### src/rtl/voice_mix_pkg.sv
// Shared types and helpers for the voice mix sequencer.
// Build option VOICE_MIX_SAT_EN selects saturating output scaling.
package voice_mix_pkg;

    localparam int SAMPLE_W = 8;
    localparam int VOL_W    = 4;

    typedef enum logic [1:0] {
        IDLE,
        ACCUM,
        SCALE,
        OUT
    } mix_state_t;

    function automatic logic [SAMPLE_W-1:0] sat_to_8(
        input logic signed [31:0] v
    );
        logic [SAMPLE_W-1:0] r;
        if (v > 32'sd127) begin
            r = 8'h7f;
        end else if (v < -32'sd128) begin
            r = 8'h80;
        end else begin
            r = v[SAMPLE_W-1:0];
        end
        return r;
    endfunction

endpackage

### src/rtl/mix_scale_sat.sv
// Volume scaling of one mix path: (acc * volume) >>> 4, then
// saturate (VOICE_MIX_SAT_EN) or wrap to 8 bits.
module mix_scale_sat
    import voice_mix_pkg::*;
#(
    parameter int ACC_W = 11
) (
    input  logic signed [ACC_W-1:0]    acc,
    input  logic        [VOL_W-1:0]    volume,
    output logic        [SAMPLE_W-1:0] result
);

    localparam int PROD_W = ACC_W + VOL_W + 1;

    logic signed [PROD_W-1:0] acc_x;
    logic signed [PROD_W-1:0] vol_x;
    logic signed [PROD_W-1:0] prod;
    logic signed [PROD_W-1:0] shifted;

    assign acc_x   = acc;
    assign vol_x   = {{(PROD_W-VOL_W){1'b0}}, volume};
    assign prod    = acc_x * vol_x;
    // Arithmetic shift floors toward minus infinity.
    assign shifted = prod >>> VOL_W;

`ifdef VOICE_MIX_SAT_EN
    logic signed [31:0] wide;

    assign wide   = 32'(shifted);
    assign result = sat_to_8(wide);
`else
    logic unused_hi;

    assign result    = shifted[SAMPLE_W-1:0];
    assign unused_hi = ^shifted[PROD_W-1:SAMPLE_W];
`endif

endmodule

### src/rtl/voice_mix_sequencer.sv
// Sample-rate front end: scans voices, builds filter and bypass mixes.
// Define VOICE_MIX_SAT_EN for saturating (instead of wrapping) output.
module voice_mix_sequencer
    import voice_mix_pkg::*;
#(
    parameter int NUM_VOICES = 3,
    parameter int SAMPLE_DIV = 16,
    parameter int VSEL_W     = (NUM_VOICES > 1) ? $clog2(NUM_VOICES) : 1
) (
    input  logic                  clk,
    input  logic                  rst,
    input  logic                  enable,
    output logic [VSEL_W-1:0]     voice_sel,
    input  logic [SAMPLE_W-1:0]   voice_sample,
    input  logic [NUM_VOICES-1:0] filt_mask,
    input  logic [VOL_W-1:0]      volume,
    output logic [SAMPLE_W-1:0]   filt_out,
    output logic [SAMPLE_W-1:0]   byp_out,
    output logic                  sample_valid,
    output logic                  busy,
    output logic                  overrun
);

    localparam int ACC_W = SAMPLE_W + VSEL_W + 1;
    localparam int CNT_W = (SAMPLE_DIV > 1) ? $clog2(SAMPLE_DIV) : 1;

    localparam logic [CNT_W-1:0]  CNT_LAST  = CNT_W'(SAMPLE_DIV - 1);
    localparam logic [VSEL_W-1:0] VSEL_LAST = VSEL_W'(NUM_VOICES - 1);

    mix_state_t               state;
    logic [CNT_W-1:0]         cnt;
    logic                     tick;
    logic [NUM_VOICES-1:0]    mask_q;
    logic [VOL_W-1:0]         vol_q;
    logic signed [ACC_W-1:0]  filt_acc;
    logic signed [ACC_W-1:0]  byp_acc;
    logic signed [ACC_W-1:0]  sample_x;
    logic [SAMPLE_W-1:0]      filt_scaled;
    logic [SAMPLE_W-1:0]      byp_scaled;

    assign tick = enable && (cnt == CNT_LAST);

    assign sample_x = {{(ACC_W-SAMPLE_W){voice_sample[SAMPLE_W-1]}},
                       voice_sample};

    always_ff @(posedge clk or posedge rst) begin
        if (rst) begin
            cnt <= '0;
        end else if (!enable || cnt == CNT_LAST) begin
            cnt <= '0;
        end else begin
            cnt <= cnt + CNT_W'(1);
        end
    end

    always_ff @(posedge clk or posedge rst) begin
        if (rst) begin
            state        <= IDLE;
            voice_sel    <= '0;
            mask_q       <= '0;
            vol_q        <= '0;
            filt_acc     <= '0;
            byp_acc      <= '0;
            filt_out     <= '0;
            byp_out      <= '0;
            sample_valid <= 1'b0;
            busy         <= 1'b0;
            overrun      <= 1'b0;
        end else begin
            sample_valid <= 1'b0;
            // A tick mid-frame is dropped; the frame runs to completion.
            if (tick && state != IDLE) begin
                overrun <= 1'b1;
            end
            unique case (state)
                IDLE: begin
                    if (tick) begin
                        state     <= ACCUM;
                        mask_q    <= filt_mask;
                        vol_q     <= volume;
                        filt_acc  <= '0;
                        byp_acc   <= '0;
                        voice_sel <= '0;
                        busy      <= 1'b1;
                    end
                end
                ACCUM: begin
                    if (mask_q[voice_sel]) begin
                        filt_acc <= filt_acc + sample_x;
                    end else begin
                        byp_acc <= byp_acc + sample_x;
                    end
                    if (voice_sel == VSEL_LAST) begin
                        voice_sel <= '0;
                        state     <= SCALE;
                    end else begin
                        voice_sel <= voice_sel + VSEL_W'(1);
                    end
                end
                SCALE: begin
                    filt_out <= filt_scaled;
                    byp_out  <= byp_scaled;
                    state    <= OUT;
                end
                OUT: begin
                    sample_valid <= 1'b1;
                    busy         <= 1'b0;
                    state        <= IDLE;
                end
            endcase
        end
    end

    mix_scale_sat #(
        .ACC_W(ACC_W)
    ) u_filt_scale (
        .acc    (filt_acc),
        .volume (vol_q),
        .result (filt_scaled)
    );

    mix_scale_sat #(
        .ACC_W(ACC_W)
    ) u_byp_scale (
        .acc    (byp_acc),
        .volume (vol_q),
        .result (byp_scaled)
    );

endmodule

### config.mk
export PLATFORM = asap7
export DESIGN_NAME = voice_mix_sequencer
export DESIGN_NICKNAME = d
export VERILOG_FILES = /design/src/rtl/voice_mix_pkg.sv /design/src/rtl/mix_scale_sat.sv /design/src/rtl/voice_mix_sequencer.sv
export SDC_FILE = /design/constraint.sdc
export NUM_CORES = 1
export LEC_CHECK = 0
export BUFFER_PORTS_ARGS = -buffer_cell BUFx2_ASAP7_75t_R
export CORE_MARGIN = 2.5
export CORE_UTILIZATION = 56
export CORNER = BC
export DETAILED_ROUTE_END_ITERATION = 12
export PLACE_DENSITY_LB_ADDON = 0.12
export SLEW_MARGIN = 15
export SYNTH_ARGS = -nofsm -noshare
export SYNTH_HDL_FRONTEND = slang
export SYNTH_SLANG_ARGS = --single-unit
### constraint.sdc
# times in ps, capacitances in fF
create_clock -name clk -period 400 [get_ports clk]
set_input_delay 20 -clock clk [delete_from_list [all_inputs] [get_ports clk]]
set_output_delay 20 -clock clk [all_outputs]
set_load 10 [all_outputs]
==> results of run 1 <==
-- power breakdown --
part	leakage, nW	internal [mW]	total [mW]	switching, mW
clock network	0.768	0.0513	0.126	0.0748
logic	52.4	0.775	1.48	0.701
registers	6.44	0.252	0.288	0.0364
total	59.6	1.08	1.89	0.813
-- layout make-up --
type	instances	area [sq um]	share of cell area
Tap cell	88	2.566	0.02647
Sequential cell	56	21.23	0.2189
Tie cell	56	2.449	0.02526
Timing Repair Buffer	116	9.667	0.09970
Multi-Input combinational cell	480	55.81	0.5756
Clock buffer	6	0.7436	0.007669
Clock inverter	2	0.4082	0.004211
Inverter	92	4.082	0.04211
-- state kept, by name, indices dropped and copies added (netlist names) --
| signal | cells |
|---|---|
| byp_acc | 11 |
| filt_acc | 11 |
| byp_out | 8 |
| filt_out | 8 |
| cnt | 4 |
| vol_q | 4 |
| mask_q | 3 |
| state | 2 |
| voice_sel | 2 |
| busy | 1 |
| overrun | 1 |
| sample_valid | 1 |
-- synthesized netlist by cell type (2+ instances only) --
library cell	count
AO31x2	2
OA22x2	5
NOR3x1	3
XNOR2x1	4
OAI22x1	5
BUFx6f	5
OR5x1	4
AOI211x1	2
NAND2x1	26
DFFASRHQNx1	56
FAx1	31
AND3x1	18
AO22x1	3
AO32x1	2
OAI21x1	21
AO21x1	46
NOR2x1	49
INVx1	91
AOI21x1	4
OR3x1	30
XOR2x2	14
OA211x2	29
OA31x2	6
OR4x1	9
BUFx2	30
AO221x1	3
BUFx4f	2
MAJx2	24
AND2x2	32
OR2x2	30
AND4x1	6
XNOR2x2	31
OA21x2	31
-- cells by family (layout without fill, tap and decap cells) --
logic type      Yosys count  in the layout
compound gates          163            163
xor+xnor                 49             49
fa+ha+maj                55             55
buf+inv                 129            216
flops                    56             56
other cells               1             56
simple gates            213            213
-- routing by layer --
| metal | wire (microns) | part of all wire | track usage |
|---|---|---|---|
| M7 | 0 | 0 | 0 |
| M5 | 29 | 0.018 | 0.01190 |
| M6 | 0 | 0 | 0 |
| M3 | 811 | 0.49 | 0.1275 |
| M4 | 159 | 0.096 | 0.01535 |
| M2 | 649 | 0.39 | 0.1615 |
-- critical path, cell delays in order, from the launching register on --
cell	delay, ps
DFFASRHQNx1	61
INVx2	17
OA211x2	32
OR2x2	19
FAx1	26
INVx1	13
FAx1	38
BUFx3	18
OR2x2	17
MAJx2	19
OA31x2	21
MAJx2	24
OA21x2	20
OR3x1	22
AND5x1	17
AOI211x1	9
-- repair_timing --
action | in CTS | in global routing
setup endpoints to repair | 2 | 4
setup buffers | 2 | 19
hold buffers | 20 | 0
cloned | 0 | 3
pin swaps | 1 | 20
hold endpoints to repair | 20 | 0
resized for setup | 0 | 5
-- worst max-delay path by stage --
stage | end | from | slack [ps]
detailed placement | filt_out[7] | vol_q[2] | -6
finish | filt_out[7] | vol_q[2] | 11
floorplan | byp_out[4] | vol_q[2] | -0.5
CTS | filt_out[7] | vol_q[2] | 3
global placement | filt_out[7] | vol_q[2] | 1
global route | filt_out[7] | vol_q[2] | -2
==> flow_summary.yaml, run 1 <==
synthesis:
  dominantRegCellSynth: "DFFASRHQNx1"
  synth_adder_area_share: 0.1124
  yosysTopAreaCell: "DFFASRHQNx1"
  seq_area_frac_synth: 0.2519
  synth_compound_area_frac: 0.2242
  synthCells: 666
  yosys.area_share.simple: 0.2316
  synth_area_sq_um: 84.29
  synth-xor-area-share: 0.09393
  synth_comb_area_leader: "simple AND/OR/NAND/NOR gates"
  async_reset_ff_frac: 1.000
  yosys_warnings: 1
  ys_types: 45
  synth_seq_cells: 56
  synth_area_per_cell_sq_um: 0.1266
  synth_top_area_frac: 0.2519
  ys_top_cells_by_area: "DFFASRHQNx1 25%, FAx1 7.5%, XNOR2x2 5.9%, NOR2x1 5.1%, AO21x1 4.8%"
critical_path:
  rr_worst_depth: 15
  r2r_slack_ps: 11
  crit_fanout: 7
  endpoint_kind: "register"
  crit_type: "reg2reg"
  crit_arrival_ps: 422
  worstReg2RegEnd: "filt_out[7]"
  cp.required_ps: 434
  r2r-start: "vol_q[2]"
  cp-start-kind: "register"
cells_and_area:
  layout_common_cells: "89 x INVx1, 60 x BUFx2, 56 x DFFASRHQNx1, 56 x TIEHIx1"
  diodes: 0
  fin_cells: 896
  drive_gt1_frac: 0.4171
  layout_commonest_cell: "INVx1"
  fin_area_sq_um: 96.96
  final_util: 0.6687
  final_nets: 856
  area_growth_pct: 15.03
  fillers: 766
drt:
  via_count: 6306
  dr.pass1.iters: 4
  wl_mm: 1.649
  vias_per_cell: 7.038
  wl_per_cell_microns: 1.840
  ant_nets: 0
  drt_first_iter_violations: 242
  drc: 0
place:
  dp_hpwl_mm: 1.296
  portBuffers: 38
  globalplace.congestion: 0.5648
  preCtsSetupSlack_ps: -6.185
  place_area_sq_um: 92.12
  dp_cells: 844
min_path:
  worst_hold_path.endpoint: "vol_q[1]"
  min_from: "volume[1]"
  hp-class: "in2reg"
  min_path_cells: 4
sta:
  fmax_ghz: 2.573
  final.setup.tns_ps: 0
  rsz0062_at_grt: "yes"
  finalHoldViolCount: 0
  clock_skew_ps: 5.952
  maxSlewViolCount: 0
  fin_crit_ps: 388.6
  setup_violations: 0
  worstMarginPinSlew_ps: 122.4
  timing.final.crit_share: 0.9715
  layout_setup_ws_ps: 11.38
  whs_ps: 5.278
  slew_headroom: 0.6176
floorplanning:
  rows: 44
  coreArea_sq_um: 145.0
  die_w_microns: 17.27
  ios: 39
  die_h_microns: 17.27
  dieArea_sq_um: 298.2
  initial_core_util: 0.5814
clock_tree:
  htree_levels: 2
  cts-root-buf: "BUFx4"
  cts_sinks: 56
  cts_buffers: 5
  clkTransAtPathRegs_ps: 28
  clock_latency_ps: 50
  cts_tree: "built"
  clk_path_buf_depth: 2
global_routing:
  grt_pass1_vias: 5593
  grt_max_degree: 37
  grt-ovfl-total: 0
  grt_usage: 0.06541
  grt_pass1_wl_mm: 2.674
pwr:
  total_power_mw: 1.891
  p_leak_nw: 59.61
  p_per_area_mw_per_mm2: 19500
  ir_drop_uv: 7336
run:
  maxCapViolCount: 0
outcome:
  status: "finished, final reports clean"
(Power assumes the default switching activity.)
==> run 2: changes to the inputs <==
- CTS_BUF_LIST: not set -> BUFx8_ASAP7_75t_R BUFx16f_ASAP7_75t_R
==> run 2 against run 1 <==
Register-to-register slack worse by 2 ps. Final cell count shrank 2.3%. Critical path depth rose by 1. Setup slack worse by 1.6 ps. Sequential power barely moved. Wire length decreased by 1.9%. Hold slack worse by 1.8 ps. Global-route usage down 0.089 points. First-iteration DRC count decreased by 17%. Clock skew is 1.5 ps lower. Maximum frequency is 0.41% lower. Critical path type unchanged.
==> flow_summary.yaml, run 2 (synthesis gave the netlist of run 1 again) <==
cells_and_area:
  drive_gt1_frac: 0.4015
  reg_top3: "byp_acc: 11 flops, filt_acc: 11 flops"
  final_nets: 835
  diodes: 0
  layout_common_cells: "89 x INVx1, 56 x DFFASRHQNx1, 56 x TIEHIx1"
  layout_commonest_cell: "INVx1"
  area_growth_pct: 13.27
  fin_cells: 875
pwr:
  ir_drop_uv: 7378
  p_leak_nw: 58.42
  p_per_area_mw_per_mm2: 19770
  total_power_mw: 1.887
sta:
  timing.final.crit_share: 0.9756
  fin_crit_ps: 390.2
  worstMarginPinSlew_ps: 122.5
  setup_violations: 0
  finalHoldViolCount: 0
  fmax_ghz: 2.563
  slew_headroom: 0.6171
  clock_skew_ps: 4.432
  maxSlewViolCount: 0
  rsz0062_at_grt: "yes"
floorplanning:
  ios: 39
  dieArea_sq_um: 298.2
  coreArea_sq_um: 145.0
  initial_core_util: 0.5814
  die_w_microns: 17.27
  rows: 44
  die_h_microns: 17.27
global_routing:
  grt_max_degree: 37
  grt_usage: 0.06452
  grt-ovfl-total: 0
  grt_pass1_wl_mm: 2.644
  grt_pass1_vias: 5536
critical_path:
  cp-start-kind: "register"
  path_buf_inv: 4
  slowest_delay_ps: 56
  cp.required_ps: 425
  crit_fanout: 6
  crit_family: "adder cells"
  path_cells: "INVx2, BUFx3, OA211x2, OR2x2, FAx1, INVx1, FAx1, BUFx3, XOR2x2, NAND2x1, OA31x2, MAJx2, OA21x2, OR3x1, AND5x1, AOI211x1"
  endpoint_kind: "register"
  cp_slowest_cell: "DFFASRHQNx1"
  crit_arrival_ps: 415
  crit_type: "reg2reg"
place:
  dp_cells: 844
  dp_hpwl_mm: 1.296
  globalplace.congestion: 0.5648
  portBuffers: 38
drt:
  wl_mm: 1.617
  wl_m3_microns: 787
  m4WireLength_microns: 149
  wl_per_cell_microns: 1.848
  via_count: 6154
  dr.pass1.iters: 4
  wl_m2_microns: 649
  ant_nets: 0
  drt_first_iter_violations: 201
  drc: 0
  vias_per_cell: 7.033
min_path:
  hp-class: "in2reg"
clock_tree:
  clkTransAtPathRegs_ps: 19
  cts-root-buf: "BUFx8"
  htree_levels: 2
  clk_path_buf_depth: 2
  cts_tree: "built"
  cts_sinks: 56
  cts_buffers: 5
  clock_latency_ps: 41
outcome:
  status: "finished, final reports clean"
run:
  maxCapViolCount: 0
## run 2: cell count changes in the layout (fill, tap and decap cells not counted)
cell / before / now
BUFx4f: 1 / 0
BUFx12: 1 / 0
BUFx8: 0 / 5
BUFx3: 49 / 42
BUFx4: 6 / 1
INVx2: 2 / 3
BUFx2: 60 / 47
## run 2: worst paths after layout
| kind | slack (ps) | to | cells past startpoint | start |
|---|---|---|---|---|
| min in group asynchronous | 7 | byp_out[7] | 2 | rst |
| setup reg to reg | 10 | filt_out[7] | 16 | vol_q[2] |
| hold / removal | 4 | vol_q[3] | 3 | volume[3] |
| setup / recovery | 10 | filt_out[7] | 16 | vol_q[2] |
| hold reg to reg | 37 | overrun | 1 | overrun |
| max in group asynchronous | 307 | filt_acc[2] | 3 | rst |
## run 2: power by group
group	internal [mW]	switching (mW)	leakage, nW
Combinational	0.763	0.697	51.0
Sequential	0.253	0.0362	6.44
Clock	0.0618	0.0764	0.953
## run 2: cell type report
| type | instances | area [sq um] |
|---|---|---|
| well taps | 88 | 2.566 |
| clock inverters | 3 | 0.4666 |
| inverters | 92 | 4.082 |
| fillers | 787 | 49.51 |
| repair buffers | 95 | 7.990 |
| clock buffers | 5 | 0.8748 |
| tie cells | 56 | 2.449 |
| flip-flops and latches | 56 | 21.23 |
| multi-input cells | 480 | 55.81 |
## run 2: metrics by stage
step	setup TNS (ps)	utilization	setup WS [ps]	area [sq um]	hold slack, ps
global route	-4.381	0.6585	-1.980	95.47	2.347
global placement	0	0.6354	1.373	92.12	35.35
finish	0	0.6585	9.770	95.47	3.520
detailed placement	-9.249	0.6354	-6.185	92.12	35.60
CTS	0	0.6498	4.640	94.22	2.385
floorplan	-0.9041	-	-0.4713	87.28	18.79
## run 2: layer usage
metal | part of all wire | global-route usage | vias to the layer above
M6 | 0 | 0 | 0
M4 | 0.092 | 0.01626 | 27
M2 | 0.40 | 0.1597 | 3456
M7 | 0 | 0 | -
M1 | - | - | 2343
M3 | 0.49 | 0.1250 | 328
M5 | 0.018 | 0.01110 | 0
## run 2: repair_timing
action | 4_1_cts | 5_1_grt
resized for setup | 0 | 2
setup endpoints to repair | 2 | 4
hold buffers | 8 | 0
hold endpoints to repair | 11 | 0
pin swaps | 1 | 10
setup buffers | 2 | 11
gates cloned | 0 | 2
## run 2: worst register-to-register path: stages (launching register included)
cell         delay [ps]
DFFASRHQNx1          56
INVx2                11
BUFx3                18
OA211x2              27
OR2x2                19
FAx1                 29
INVx1                14
FAx1                 35
BUFx3                18
XOR2x2               26
NAND2x1               8
OA31x2               19
MAJx2                24
OA21x2               20
OR3x1                23
AND5x1               18
AOI211x1             10
==> run 3: changes to the inputs <==
- CORE_MARGIN: 2.5 -> not set
==> run 3 against run 2 <==
Clock skew decreased by 2.2 ps. Critical path depth down 3. Die area decreased by 32%. First-iteration DRC count is 30% lower. Core utilization fell by 0.85 points. Via count is 0.68% higher. Cell area increased by 0.95%. Register-to-register slack got worse by 2 ps. Largest cell class unchanged.
==> flow_summary.yaml, run 3 (synthesis gave the netlist of run 1 again) <==
outcome:
  status: "finished, final reports clean"
critical_path:
  cp.required_ps: 427
  crit_fanout: 8
  cp_slowest_cell: "DFFASRHQNx1"
  cp-start-kind: "register"
  endpoint_kind: "register"
  slowest_delay_ps: 57
  path_cells: "BUFx4, OR3x1, NOR2x1, FAx1, INVx1, FAx1, XNOR2x2, OR2x2, NOR3x1, OA31x2, MAJx2, OR3x1, AO31x2"
  crit_type: "reg2reg"
  crit_arrival_ps: 419
  r2r_slack_ps: 8
floorplanning:
  initial_core_util: 0.5684
  coreArea_sq_um: 148.3
  rows: 45
  die_h_microns: 14.27
  die_w_microns: 14.27
  dieArea_sq_um: 203.6
  ios: 39
clock_tree:
  clk_path_buf_depth: 2
  htree_levels: 2
  cts_buffers: 5
  clkTransAtPathRegs_ps: 16
  clock_latency_ps: 40
  cts_sinks: 56
  cts-root-buf: "BUFx8"
  cts_tree: "built"
sta:
  layout_setup_ws_ps: 7.829
  worstMarginPinSlew_ps: 143.0
  setup_violations: 0
  fmax_ghz: 2.550
  maxSlewViolCount: 0
  rsz0062_at_grt: "yes"
  finalHoldViolCount: 0
  fin_crit_ps: 392.2
  slew_headroom: 0.5530
  timing.final.crit_share: 0.9804
  clock_skew_ps: 2.250
cells_and_area:
  final_util: 0.6500
  fillers: 820
  final_nets: 846
  layout_common_cells: "90 x INVx1, 56 x DFFASRHQNx1, 56 x TIEHIx1"
  layout_commonest_cell: "INVx1"
  area_growth_pct: 14.34
  fin_cells: 888
  diodes: 0
  drive_gt1_frac: 0.4085
  reg_top3: "byp_acc: 11 flops, filt_acc: 11 flops"
pwr:
  pwr-share-seq: 0.153
  p_leak_nw: 59.16
  swShare: 0.4295
  p_switching_uw: 815.5
  p_per_area_mw_per_mm2: 19700
  p_int_mw: 1.083
  p_clk_frac: 0.073
  ir_drop_uv: 6564
  total_power_mw: 1.899
  pwr-share-comb: 0.773
global_routing:
  grt_pass1_vias: 5537
  grt_pass1_wl_mm: 2.537
  grt_usage: 0.09241
  grt_max_degree: 57
  grt-ovfl-total: 0
drt:
  ant_nets: 0
  vias_per_cell: 6.977
  wl_m3_microns: 784
  m4WireLength_microns: 124
  drc: 0
  dr.pass1.iters: 6
  wl_mm: 1.582
  drt_first_iter_violations: 140
  via_count: 6196
  wl_per_cell_microns: 1.782
  wl_m2_microns: 642
place:
  globalplace.congestion: 0.5547
  portBuffers: 38
  preCtsSetupSlack_ps: -3.981
  dp_hpwl_mm: 1.230
  dp_cells: 849
run:
  maxCapViolCount: 0
min_path:
  hp-class: "in2reg"
[run 3: cell count changes in the layout (fill, tap and decap cells not counted), sizes merged]
cell,delta
BUF,+10
INV,+1
[run 3: repair_timing]
item | CTS | global route
gates resized for setup | 0 | 2
setup buffers | 2 | 16
hold endpoints to repair | 11 | 0
cloned | 0 | 5
hold buffers | 8 | 0
setup endpoints to repair | 2 | 3
pin swaps | 1 | 9
[run 3: per-stage QoR]
step           hold WS [ps]  instance area (sq um)  TNS, ps
3_3_place_gp          35.03                  92.32        0
4_1_cts               2.563                  94.43        0
3_5_place_dp          35.85                  92.32   -4.684
2_1_floorplan         18.79                  87.28  -0.9041
5_1_grt               3.353                  96.37   -6.530
6_report              4.482                  96.37        0
[run 3: power by group through the flow]
stage | Combinational (mW) | Clock, mW | Sequential (mW)
2_1_floorplan | 1.27 | 0 | 0.288
3_3_place_gp | 1.39 | 0 | 0.295
3_5_place_dp | 1.40 | 0 | 0.296
4_1_cts | 1.42 | 0.142 | 0.291
5_1_grt | 1.52 | 0.148 | 0.294
6_report | 1.47 | 0.139 | 0.291
[run 3: layer usage]
layer  track usage  vias up  share of wire
M1               -     2365              -
M2          0.2288     3466           0.41
M3          0.1826      338           0.50
M4         0.01969       27          0.078
M5         0.01893        0          0.020
M6               0        0              0
M7               0        -              0
[run 3: layout make-up]
cell class,instances,area [sq um],share of cell area
clock buffers,5,0.8748,0.009077
clock inverters,3,0.4811,0.004992
inverters,92,4.082,0.04236
multi-input cells,480,55.81,0.5791
flip-flops and latches,56,21.23,0.2203
well taps,90,2.624,0.02723
tie cells,56,2.449,0.02542
repair buffers,105,8.777,0.09107
repair inverters,1,0.04374,0.0004539
[run 3: critical path: cells and delay by family, from the launching register on]
family | cells | cell delay (ps)
simple gates | 5 | 88
buf+inv | 2 | 47
flops | 1 | 57
fa+ha+maj | 3 | 106
compound gates | 2 | 43
xor+xnor | 1 | 35
[run 3: path summary, 6_finish.rpt]
check,from,to,cells past startpoint
hold reg to reg,overrun,overrun,1
hold / removal,voice_sample[0],filt_acc[0],3
setup / recovery,vol_q[3],byp_out[7],13
setup reg to reg,vol_q[3],byp_out[7],13
min in group asynchronous,rst,cnt[2],3
max in group asynchronous,rst,filt_acc[10],3
